File: src/rtl/onoff_cmd_gen.sv
// Two-button command front end: synchronise, debounce and edge-detect btn_on/btn_off
// into single-cycle j/k requests, with "off" taking priority over "on".
module onoff_cmd_gen #(
    parameter int DEBOUNCE_CYCLES = 4,
    parameter int CNT_W           = 8
) (
    input  logic clk,
    input  logic rst,
    input  logic btn_on,
    input  logic btn_off,
    output logic j,
    output logic k,
    output logic on_stable,
    output logic off_stable
);

    localparam logic [1:0] IDLE    = 2'd0;
    localparam logic [1:0] ARM_PRS = 2'd1;
    localparam logic [1:0] PRESSED = 2'd2;
    localparam logic [1:0] ARM_REL = 2'd3;

    localparam logic [CNT_W-1:0] CNT_MAX = CNT_W'(DEBOUNCE_CYCLES);
    localparam logic [CNT_W-1:0] CNT_ONE = CNT_W'(1);

    // Bit 0 carries the "on" button, bit 1 the "off" button.
    logic [1:0] raw;
    logic [1:0] meta;
    logic [1:0] sync;
    logic [1:0] press;
    logic [1:0] held_nxt;
    logic       off_held;

    assign raw = {btn_off, btn_on};

    always_ff @(posedge clk or negedge rst) begin
        if (!rst) begin
            meta <= '0;
            sync <= '0;
        end else begin
            meta <= raw;
            sync <= meta;
        end
    end

    for (genvar b = 0; b < 2; b++) begin : g_btn
        logic [1:0]       state;
        logic [1:0]       state_nxt;
        logic [CNT_W-1:0] cnt;
        logic [CNT_W-1:0] cnt_nxt;
        logic             evt;

        always_comb begin
            // NOTE: every output of this block gets a default first, so no latch is inferred.
            state_nxt = state;
            cnt_nxt   = cnt;
            evt       = 1'b0;
            case (state)
                IDLE: begin
                    if (sync[b]) begin
                        state_nxt = ARM_PRS;
                        cnt_nxt   = CNT_ONE;
                    end
                end
                ARM_PRS: begin
                    if (!sync[b]) begin
                        state_nxt = IDLE;
                        cnt_nxt   = '0;
                    end else if (cnt == CNT_MAX) begin
                        state_nxt = PRESSED;
                        cnt_nxt   = '0;
                        evt       = 1'b1;
                    end else begin
                        cnt_nxt = cnt + CNT_ONE;
                    end
                end
                PRESSED: begin
                    if (!sync[b]) begin
                        state_nxt = ARM_REL;
                        cnt_nxt   = CNT_ONE;
                    end
                end
                ARM_REL: begin
                    if (sync[b]) begin
                        state_nxt = PRESSED;
                        cnt_nxt   = '0;
                    end else if (cnt == CNT_MAX) begin
                        state_nxt = IDLE;
                        cnt_nxt   = '0;
                    end else begin
                        cnt_nxt = cnt + CNT_ONE;
                    end
                end
                default: begin
                    state_nxt = IDLE;
                    cnt_nxt   = '0;
                end
            endcase
        end

        // NOTE: sequential state uses non-blocking assignments only.
        always_ff @(posedge clk or negedge rst) begin
            if (!rst) begin
                state <= IDLE;
                cnt   <= '0;
            end else begin
                state <= state_nxt;
                cnt   <= cnt_nxt;
            end
        end

        assign press[b]    = evt;
        assign held_nxt[b] = (state_nxt == PRESSED) || (state_nxt == ARM_REL);
    end

    // An "on" press is dropped while "off" is held or accepted on the same edge.
    assign off_held = (g_btn[1].state == PRESSED) || (g_btn[1].state == ARM_REL);

    always_ff @(posedge clk or negedge rst) begin
        if (!rst) begin
            j          <= 1'b0;
            k          <= 1'b0;
            on_stable  <= 1'b0;
            off_stable <= 1'b0;
        end else begin
            j          <= press[0] & ~press[1] & ~off_held;
            k          <= press[1];
            on_stable  <= held_nxt[0];
            off_stable <= held_nxt[1];
        end
    end

endmodule

File: config.mk
export PLATFORM = ihp-sg13g2
export DESIGN_NAME = onoff_cmd_gen
export DESIGN_NICKNAME = d
export VERILOG_FILES = /design/src/rtl/onoff_cmd_gen.sv
export SDC_FILE = /design/constraint.sdc
export NUM_CORES = 1
export LEC_CHECK = 0
export BUFFER_PORTS_ARGS = -buffer_cell sg13g2_buf_4
export CORE_MARGIN = 25
export CORE_UTILIZATION = 41
export CTS_BUF_LIST = sg13g2_buf_16
export CTS_CLUSTER_SIZE = 5
export DETAILED_ROUTE_END_ITERATION = 12
export HOLD_SLACK_MARGIN = 0.1
export PLACE_DENSITY = 0.68
export SLEW_MARGIN = 20
export SYNTH_ARGS = -nofsm -noshare
export SYNTH_HDL_FRONTEND = slang
export SYNTH_SLANG_ARGS = --single-unit
File: constraint.sdc
create_clock -name clk -period 2.1 [get_ports clk]
set_input_delay 0.315 -clock clk [delete_from_list [all_inputs] [get_ports clk]]
set_output_delay 0.315 -clock clk [all_outputs]
set_load 0.01 [all_outputs]
# --- After elaboration in Yosys (flattened, before gate mapping) ---
# Index checks and enable logic that the tools add are counted.
# Widths: inputs -> output; s select.
op_classes:
  addsub: 2
  eq_ne: 16
  muxes: 32
  bitwise_logic: 4
  reduce_logical: 7
op_table:
  columns: ["cell", "count"]
  rows:
  - ["$mux 8", 10]
  - ["$pmux 8 s4", 2]
  - ["$mux 2", 12]
  - ["$add 8x1->8 const B", 2]
  - ["$eq 2x2->1 const B", 8]
  - ["$eq 8x3->1 const B", 2]
  - ["$pmux 2 s4", 2]
  - ["$ne 2x2->1 const B", 4]
  - ["$mux 1", 6]
  - ["$eq 2x1->1 const B", 2]
  - ["$logic_not 2->1", 2]
  - ["$reduce_and 2->1", 2]
  - ["$logic_or 1x1->1", 3]
  - ["$and 1x1->1", 2]
  - ["$not 1->1", 2]
word_totals:
  register_bits: 28
  out_inout_bits: 4
  wordCells: 71

# --- Depth between registers and ports, before layout ---
# Gate-level depths: netlist of run 1.
logic_depth:
  word_depth: 7
  mapped_depth: 4
  mapped_depth_nobuf: 4

# --- Worst setup path before layout of run 1 ---
# No wires, ideal clock.
synth_timing:
  path_type: "reg-to-reg"
  from: "register g_btn[1].state[1]"
  to: "register g_btn[1].cnt[1]"
  t_arrival_ns: 0.810
  t_required_ns: 1.981
  slack_ns: 1.171
  path_stages_with_launch: 5
  n_path_buf: 0
  synth_period_minus_slack_ns: 0.929
  cell_sequence: "dfrbpq_1 xnor2_1 nand2b_2 o21ai_1 a21o_1"
synth_between:
  elab_chain_len: 3
  word_cells_on_any_way: 8
  cone_classes: "eq/ne (5); mux (1); reduce/logical (2)"
synth_lines:
  columns: ["element", "line_no", "source"]
  rows:
  - ["from (decl)", "46", "logic [1:0] state;"]
  - ["from (signal assigned)", "106", "state <= state_nxt;"]
  - ["$eq 2x2->1 / $logic_not 2->1 (equally long branches)", "57", "case (state)"]
  - ["$ne 2x2->1 (no line)", null, null]
  - ["$reduce_and 2->1 (no line)", null, null]
  - ["to (signal assigned)", "107", "cnt <= cnt_nxt;"]
  - ["to (decl)", "48", "logic [CNT_W-1:0] cnt;"]
# Parallel ways exist; a longest one is shown, timed or not.
# A chain may end at the register's enable or synchronous reset.

# --- Worst setup path after layout of run 1 ---
# Same ends and word-level chain as after synthesis.

==> run metrics, run 1 <==
Nets=139; RSZ-0062 raised after global routing=false; Hold Vio Cnt, Final=0; Yosys reg bits=26; Syn Inst Count=118; # H-tree levels=2; critical path class=reg -> reg; gpl congestion=0.492; area grow syn2layout=15.3%; largest net degree at the start of global routing=9; CTS Buffer Depth=2; cts hold-fix bufs=0; Tightest Hold Check Type=reg -> reg; ranking of synthesized cells by area=dfrbpq_1 (56%), xor2_1 (4.5%), o21ai_1 (4.4%); CP max FO=8; yosys warns=1; IO buf count=7; Antenna Cells=0; GRT Total Usage=3.14%; Core Area=5270 um2; Clk Latency, worst-skew pair=140 ps; die area=15400 um2; relative max-transition margin=87.7%; DRT antenna net count=0; first-pass GRT wire length=5410 um; Max-Cap Viols=0; data required time of the worst path=2120 ps; net count after synthesis=122; vias per cell=6.41; Post-Route Setup TNS=0 ps; # rows=19; TritonCTS Buffers=5; Max Fclk=967 MHz; worst-margin pin slew=309 ps; Post-Place Cell Area=2360 um2; DRC errors left=0; post-route cell area=2600 um2; ratio of cells with drive above 1 in the final layout=14.1%; average wire per standard cell=24.0 um; crit path capture type=register; DRT Pass-1 Iters=4; power density over the cells=628 nW/um2; number of global-route vias before repair=874; clk_skew=1.63 ps; CTS-repair resized insts=0; TritonCTS clock tree=done; Die Ht=124 um; post-synth top area share=56.4%; largest area contributor in the netlist=dfrbpq_1; sequential-to-total area share from yosys stat=56.4%; period utilization=49.3%; initial antenna violation count=0; Leakage=182 nW; Worst-path clk slew=20 ps; Yosys cell types=27; pins over their fanout limit=0; CTS sink count=26; Ports=8; CP Launch Type=register; Vias=866; GRT overflow=0; DIE WIDTH=124 um; Post-Syn Area per Cell=19.1 um2; Slew Viols, Final=0; clock root cell=buf_16; Tmin final=1030 ps; hpwl dp=2360 um; worst vdd ir=7110 uV; outcome=completed; Initial Utilization=42.8%; Initial DRC Count=37; Worst Path Arrival=1050 ps; final wirelength=3240 um; Post-Synthesis Cell Area=2260 um2; Final setup viols=0; setup bufs post-CTS=0; Tap Count=0
==> sequential cells by signal, summed over array words and instances (netlist names) <==
signal / count
g_btn.cnt: 16
g_btn.state: 4
j: 1
k: 1
meta: 2
sync: 2
==> power by group <==
group          total (W)  switching [W]  internal (W)
Sequential      0.000869      0.0000756      0.000793
Clock           0.000485       0.000136      0.000349
Combinational   0.000279       0.000142      0.000137
Total            0.00163       0.000354       0.00128
==> critical path: stages, from the launching register on <==
cell	delay, ps
dfrbpq_1	230
xnor2_1	290
nand2b_2	220
o21ai_1	70
a21o_1	120
==> cells by family after synthesis <==
kind of cell    count (synthesis)  synth area share, %
compound gates                 23                 10.3
xor+xnor                       10                 6.43
buf+inv                         5                 2.01
flops                          26                 56.4
mux                             2                 1.61
simple gates                   52                 23.2
==> cell usage after synthesis, drive strengths merged <==
library cell,count
dfrbpq,26
o21ai,11
nand2,10
nand3,8
xor2,7
nor2,6
a21o,5
nor2b,5
a21oi,4
inv,4
nand2b,4
nand4,4
a22oi,3
and4,3
nand3b,3
nor3,3
nor4,3
xnor2,3
mux2,2
and2,1
and3,1
buf,1
or2,1
==> metal layers <==
metal   vias up  routed length, um  track usage [%]
Metal1      478                  -                -
Metal2      380               1740             7.90
Metal3        8               1480             5.01
Metal4        0                 18                0
Metal5        -                  0                0
==> path summary, 6_finish.rpt <==
| check | from | to | slack [ps] | depth (start not counted) |
|---|---|---|---|---|
| max | g_btn[1].state[1] | g_btn[1].cnt[1] | 1070 | 4 |
| min | meta[1] | sync[1] | 190 | 0 |
| max reg2reg | g_btn[1].state[1] | g_btn[1].cnt[1] | 1070 | 4 |
| min reg2reg | meta[1] | sync[1] | 190 | 0 |
| max in group asynchronous | rst | g_btn[1].cnt[4] | 1250 | 3 |
| min in group asynchronous | rst | meta[0] | 370 | 1 |
==> stage by stage <==
step	hold WS (ps)	setup WS, ps	utilization, %	total power (W)	cells
3_5_place_dp	184	1060	44.8	0.00115	128
6_report	191	1070	49.3	0.00163	135
5_1_grt	199	972	49.3	0.00170	135
3_3_place_gp	185	1070	44.8	0.00114	128
4_1_cts	191	1040	49.3	0.00164	135
2_1_floorplan	184	1170	-	0.00108	118
==> placed cells by master (no fill, tap or decap) <==
| cell type | Yosys | routed |
|---|---|---|
| a21o_1 | 5 | 5 |
| buf_4 | 0 | 7 |
| nor2b_1 | 3 | 3 |
| nand3b_1 | 3 | 3 |
| inv_1 | 4 | 6 |
| and2_1 | 1 | 1 |
| nand4_1 | 4 | 4 |
| nand2_1 | 10 | 10 |
| a21oi_1 | 4 | 4 |
| and3_1 | 1 | 1 |
| a22oi_1 | 3 | 3 |
| nand2b_2 | 1 | 1 |
| xor2_1 | 7 | 7 |
| nor2b_2 | 2 | 2 |
| mux2_1 | 2 | 2 |
| or2_1 | 1 | 1 |
| and4_1 | 1 | 1 |
| nor3_1 | 3 | 3 |
| nor4_2 | 2 | 2 |
| o21ai_1 | 11 | 11 |
| and4_2 | 2 | 2 |
| nand3_1 | 8 | 8 |
| buf_16 | 0 | 5 |
| buf_1 | 0 | 4 |
| xnor2_1 | 3 | 3 |
| nor4_1 | 1 | 1 |
| nand2b_1 | 3 | 3 |
| nor2_1 | 6 | 6 |
| dfrbpq_1 | 26 | 26 |
==> final cells by class <==
| type | instances | area [um2] |
|---|---|---|
| Fill cell | 305 | 2670 |
| Sequential cell | 26 | 1270 |
| Multi-Input combinational cell | 87 | 938 |
| Clock buffer | 5 | 227 |
| Timing Repair Buffer | 11 | 131 |
| Inverter | 4 | 21.8 |
| Clock inverter | 2 | 10.9 |
No activity file was read; power rests on OpenSTA's default activity.
==> run 2, diff against run 1 <==
Clock period 2.1 ns to 1.01 ns, I/O delays scaled along.
==> run metrics, run 2 (same netlist as run 1, synthesis figures left out) <==
outcome=completed; Vias=950; Initial DRC Count=57; Core Area=5270 um2; worst-margin pin slew=237 ps; CP max FO=6; worst vdd ir=5760 uV; initial antenna violation count=0; Max-Cap Viols=0; Metal4 WL post-DR=74 um; GRT overflow=0; Final setup viols=0; Max Fclk=1050 MHz; # rows=19; Leakage=175 nW; Placed Instances=139; Post-Route Setup TNS=0 ps; power density over the cells=1260 nW/um2; Slew Viols, Final=0; clk_skew=0.377 ps; Hold Vio Cnt, Final=0; DRC errors left=0; Final Instance Count excl. Fillers=154; CTS sink count=26; top routing layer used=Metal4; GRT Total Usage=3.13%; Clk network pwr share=28.9%; final wirelength=3290 um; Worst Path Arrival=950 ps; Final Worst Setup Slack=58.7 ps; commonest non-fill, non-tap cell in the layout=dfrbpq_1; DRT antenna net count=0; DRT Pass-1 Iters=4; gpl congestion=0.489; Post-Place Cell Area=2440 um2; TritonCTS clock tree=done; Tmin final=951 ps; DIE WIDTH=124 um; TritonCTS Buffers=5; ratio of cells with drive above 1 in the final layout=14.9%; period utilization=94.2%; switching pwr=0.000758 W; IO buf count=7; # H-tree levels=2; pre-CTS setup slack=24.3 ps; relative max-transition margin=90.6%; CTS Buffer Depth=2; Die Ht=124 um; sw frac=21.8%; Worst-path clk slew=20 ps; commonest non-fill, non-tap cells in the layout=dfrbpq_1 (23), buf_1 (21), o21ai_1 (11); vias per cell=6.17; average wire per standard cell=21.4 um; Clk Latency, worst-skew pair=130 ps; wl on Metal2=1670 um; Antenna Cells=0; number of global-route vias before repair=960; area grow syn2layout=22.5%; RSZ-0062 raised after global routing=false; die area=15400 um2; Tap Count=0; post-route cell area=2770 um2; crit path capture type=register; clock root cell=buf_16; Tightest Hold Check Type=reg -> reg; Initial Utilization=42.8%; sequential power share=51.0%; most flop-heavy register=g_btn.cnt; routed wl Metal3=1550 um; P_int=0.00272 W; max reg flops=16; data required time of the worst path=1010 ps; Ports=8; largest net degree at the start of global routing=8; hpwl dp=2470 um; Nets=158; critical path class=reg -> reg; pins over their fanout limit=0; Logic pwr share=20.1%; biggest regs=g_btn.cnt x16, g_btn.state x4; final-layout fill cell count=287; CP Launch Type=register; first-pass GRT wire length=5360 um
==> run 2: changes by cell type in the layout (fill, tap and decap cells not counted), sizes merged <==
| cell | previous run | this run |
|---|---|---|
| dlygate4sd3 | 0 | 2 |
| buf | 16 | 33 |
==> run 2: cell type report <==
type                            instances  area (um2)  area share (%)
Timing Repair Buffer                   30         287            10.4
Sequential cell                        26        1280            46.3
Clock buffer                            5         227            8.20
Multi-Input combinational cell         87         940            34.0
Inverter                                4        21.8           0.787
Clock inverter                          2        10.9           0.394
==> run 2: critical path: stages (launching register included) <==
cell and delay, ps:
dfrbpq_1 210, and4_2 220, nand4_1 150, xor2_1 140, o21ai_1 100
==> run 2: through the flow <==
step | total power (W) | util, % | hold WS, ps
floorplan | 0.00224 | - | 184
global placement | 0.00241 | 46.3 | 185
detailed placement | 0.00244 | 46.3 | 184
CTS | 0.00346 | 51.5 | 191
global route | 0.00364 | 52.4 | 193
finish | 0.00347 | 52.4 | 190
==> run 2: repair_timing <==
item,CTS,global route
hold buffers,2,0
hold endpoints to repair,2,0
resized for setup,0,4
setup endpoints to repair,0,8
setup buffers,0,6
==> run 2: power by group through the flow <==
| stage | logic, W | registers (W) | clock network (W) |
|---|---|---|---|
| global route | 0.000784 | 0.00179 | 0.00106 |
| detailed placement | 0.000658 | 0.00178 | 0 |
| CTS | 0.000670 | 0.00177 | 0.00102 |
| finish | 0.000697 | 0.00177 | 0.00101 |
| global placement | 0.000641 | 0.00177 | 0 |
| floorplan | 0.000464 | 0.00178 | 0 |
==> run 2: path summary, 6_finish.rpt <==
| kind | to | depth (start not counted) | slack (ps) | from |
|---|---|---|---|---|
| setup / recovery | g_btn[0].cnt[7] | 4 | 60 | g_btn[0].cnt[1] |
| setup reg to reg | g_btn[0].cnt[7] | 4 | 60 | g_btn[0].cnt[1] |
| hold / removal | sync[0] | 0 | 190 | meta[0] |
| hold reg to reg | sync[0] | 0 | 190 | meta[0] |
| min in group asynchronous | g_btn[0].cnt[0] | 1 | 210 | rst |
| max in group asynchronous | g_btn[0].cnt[4] | 2 | 540 | rst |
==> run 2: per-layer routing <==
metal	GRT usage (%)	vias up
Metal1	-	515
Metal2	7.57	427
Metal3	5.22	8
Metal4	0	0
Metal5	0	-
==> run 3, diff against run 2 <==
Settings changed: ABC_AREA set to 1, CELL_PAD_IN_SITES_DETAIL_PLACEMENT set to 1, CELL_PAD_IN_SITES_GLOBAL_PLACEMENT set to 2, CORE_UTILIZATION 41 to 39, PLACE_DENSITY 0.68 to 0.87.
==> run metrics, run 3 <==
final wirelength=3920 um; critical path class=reg -> reg; worst vdd ir=5290 uV; CP Launch Point=g_btn[0].cnt[1]; grt Metal3 use=5.00%; post-synth top area share=57.5%; data required time of the worst path=1010 ps; Post-Place Cell Area=2360 um2; GRT Total Usage=3.44%; DRT antenna net count=0; Metal4 Use GR=0%; global routing's busiest layer=Metal2; gpl congestion=0.467; Max Fclk=1050 MHz; DRC errors left=0; Reg-to-Reg Start=g_btn[0].cnt[1]; Metal2 Usage GRT=9.25%; Yosys cell types=20; Post-Syn Area per Cell=16.3 um2; Worst-path clk slew=20 ps; Final Instance Count excl. Fillers=168; final-layout fill cell count=381; Final Core Density=50.4%; yosys warns=1; crit path capture type=register; TritonCTS clock tree=done; outcome=completed; number of global-route vias before repair=1022; TritonCTS Buffers=5; Initial DRC Count=47; average wire per standard cell=23.4 um; largest net degree at the start of global routing=9; Hold Vio Cnt, Final=0; DIE WIDTH=125 um; vias per cell=6.06; Primary FF master, synth=dfrbpq_1; commonest non-fill, non-tap cell in the layout=dfrbpq_1; first-pass GRT wire length=6090 um; Vias=1018; Syn Inst Count=136; most numerous cell in the Yosys netlist=dfrbpq_1; power density over the cells=1270 nW/um2; GRT overflow=0; Tightest Hold Check Type=reg -> reg; die area=15700 um2; Die Ht=125 um; Max-Cap Viols=0; post-route cell area=2710 um2; Clk Latency, worst-skew pair=130 ps; Antenna Cells=0; IO buf count=7; # H-tree levels=2; area grow syn2layout=22.5%; CP Launch Type=register; Slew Viols, Final=0; net count after synthesis=140; largest area contributor in the netlist=dfrbpq_1; ranking of synthesized cells by area=dfrbpq_1 (58%), o21ai_1 (5.7%), nand2_1 (5.6%); HP Start=meta[1]; CTS Buffer Depth=2; register area=1280 um2; Yosys reg bits=26; commonest non-fill, non-tap cells in the layout=dfrbpq_1 (25), inv_1 (22), nand2_1 (17); initial antenna violation count=0; max reg flops=16; CP max FO=3; clk_skew=1.30 ps; Placed Instances=148; CTS sink count=26; worst-margin pin slew=179 ps; Leakage=163 nW; Post-Route Setup TNS=0 ps; Tmin final=955 ps; DRT Pass-1 Iters=4; Final setup viols=0; Ports=8; most flop-heavy register=g_btn.cnt; Initial Utilization=41.2%; Nets=172; relative max-transition margin=92.8%; Core Area=5380 um2; Tap Count=0; # rows=19; pins over their fanout limit=0; Worst Path Arrival=950 ps; clock root cell=buf_16; biggest regs=g_btn.cnt x16, g_btn.state x4; Post-Synthesis Cell Area=2210 um2; Multi-input gate area=798 um2; hpwl dp=2740 um; period utilization=94.5%; sequential-to-total area share from yosys stat=57.5%; top post-synthesis cells by count=dfrbpq_1 (26), inv_1 (22), nand2_1 (17); ratio of cells with drive above 1 in the final layout=19.6%
## run 3: changes by cell type in the layout (fill, tap and decap cells not counted), sizes merged, moves of 5 or more
cell	delta
a21o	-5
nor2	+9
buf	-5
inv	+21
nand2	+14
xor2	-7
## run 3: cells by family (layout without fill, tap and decap cells)
kind of cell / count (synthesis) / after routing / synth area share, %
and+or+nand+nor: 65 / 65 / 27.0
DFF: 26 / 26 / 57.5
buffers and inverters: 25 / 57 / 6.39
AOI/OAI and AO/OA: 17 / 17 / 7.13
xor gates and xnor gates: 3 / 3 / 1.97
## run 3: repair_timing
item | 4_1_cts | 5_1_grt
resized for setup | 0 | 3
hold buffers | 2 | 0
setup buffers | 0 | 11
hold endpoints to repair | 2 | 0
endpoints found under the setup margin | 0 | 5
## run 3: path summary, 6_finish.rpt
| path | slack (ps) | endpoint | cells past startpoint |
|---|---|---|---|
| max in group asynchronous | 570 | g_btn[0].cnt[7] | 2 |
| hold / removal | 190 | sync[1] | 0 |
| min in group asynchronous | 230 | g_btn[1].cnt[4] | 1 |
| setup / recovery | 60 | g_btn[0].cnt[5] | 7 |
| setup reg to reg | 60 | g_btn[0].cnt[5] | 7 |
| hold reg to reg | 190 | sync[1] | 0 |
## run 3: critical path: stages (launching register included)
cell,delay [ps]
dfrbpq_1,210
nand2_2,90
nor3_2,150
buf_1,130
nand2_1,80
nand2_1,50
nand3_1,70
o21ai_1,50
## run 3: final cells by class
cell class | count | share of cell area (%)
flip-flops and latches | 26 | 47.1
multi-input cells | 85 | 29.5
clock inverters | 2 | 0.402
repair buffers | 25 | 9.37
inverters | 25 | 5.35
clock buffers | 5 | 8.37
## run 3: routing by layer
layer	part of all wire, %	wire length [um]	vias up
Metal5	0	0	-
Metal4	3.9	153	0
Metal3	38	1480	29
Metal2	58	2290	466
Metal1	-	-	523
## run 3: report_power, final
part           switching [W]  total (W)  internal, W
sequential          0.000105    0.00175      0.00165
clock               0.000292    0.00102     0.000727
combinational       0.000402   0.000678     0.000276
## run 3: through the flow
step / hold slack (ps) / setup WS [ps] / power [W]
detailed placement: 190 / 48.7 / 0.00238
finish: 193 / 55.2 / 0.00345
global placement: 185 / 83.5 / 0.00234
global route: 201 / -26.3 / 0.00362
floorplan: 184 / 180 / 0.00215
CTS: 196 / 42.9 / 0.00342
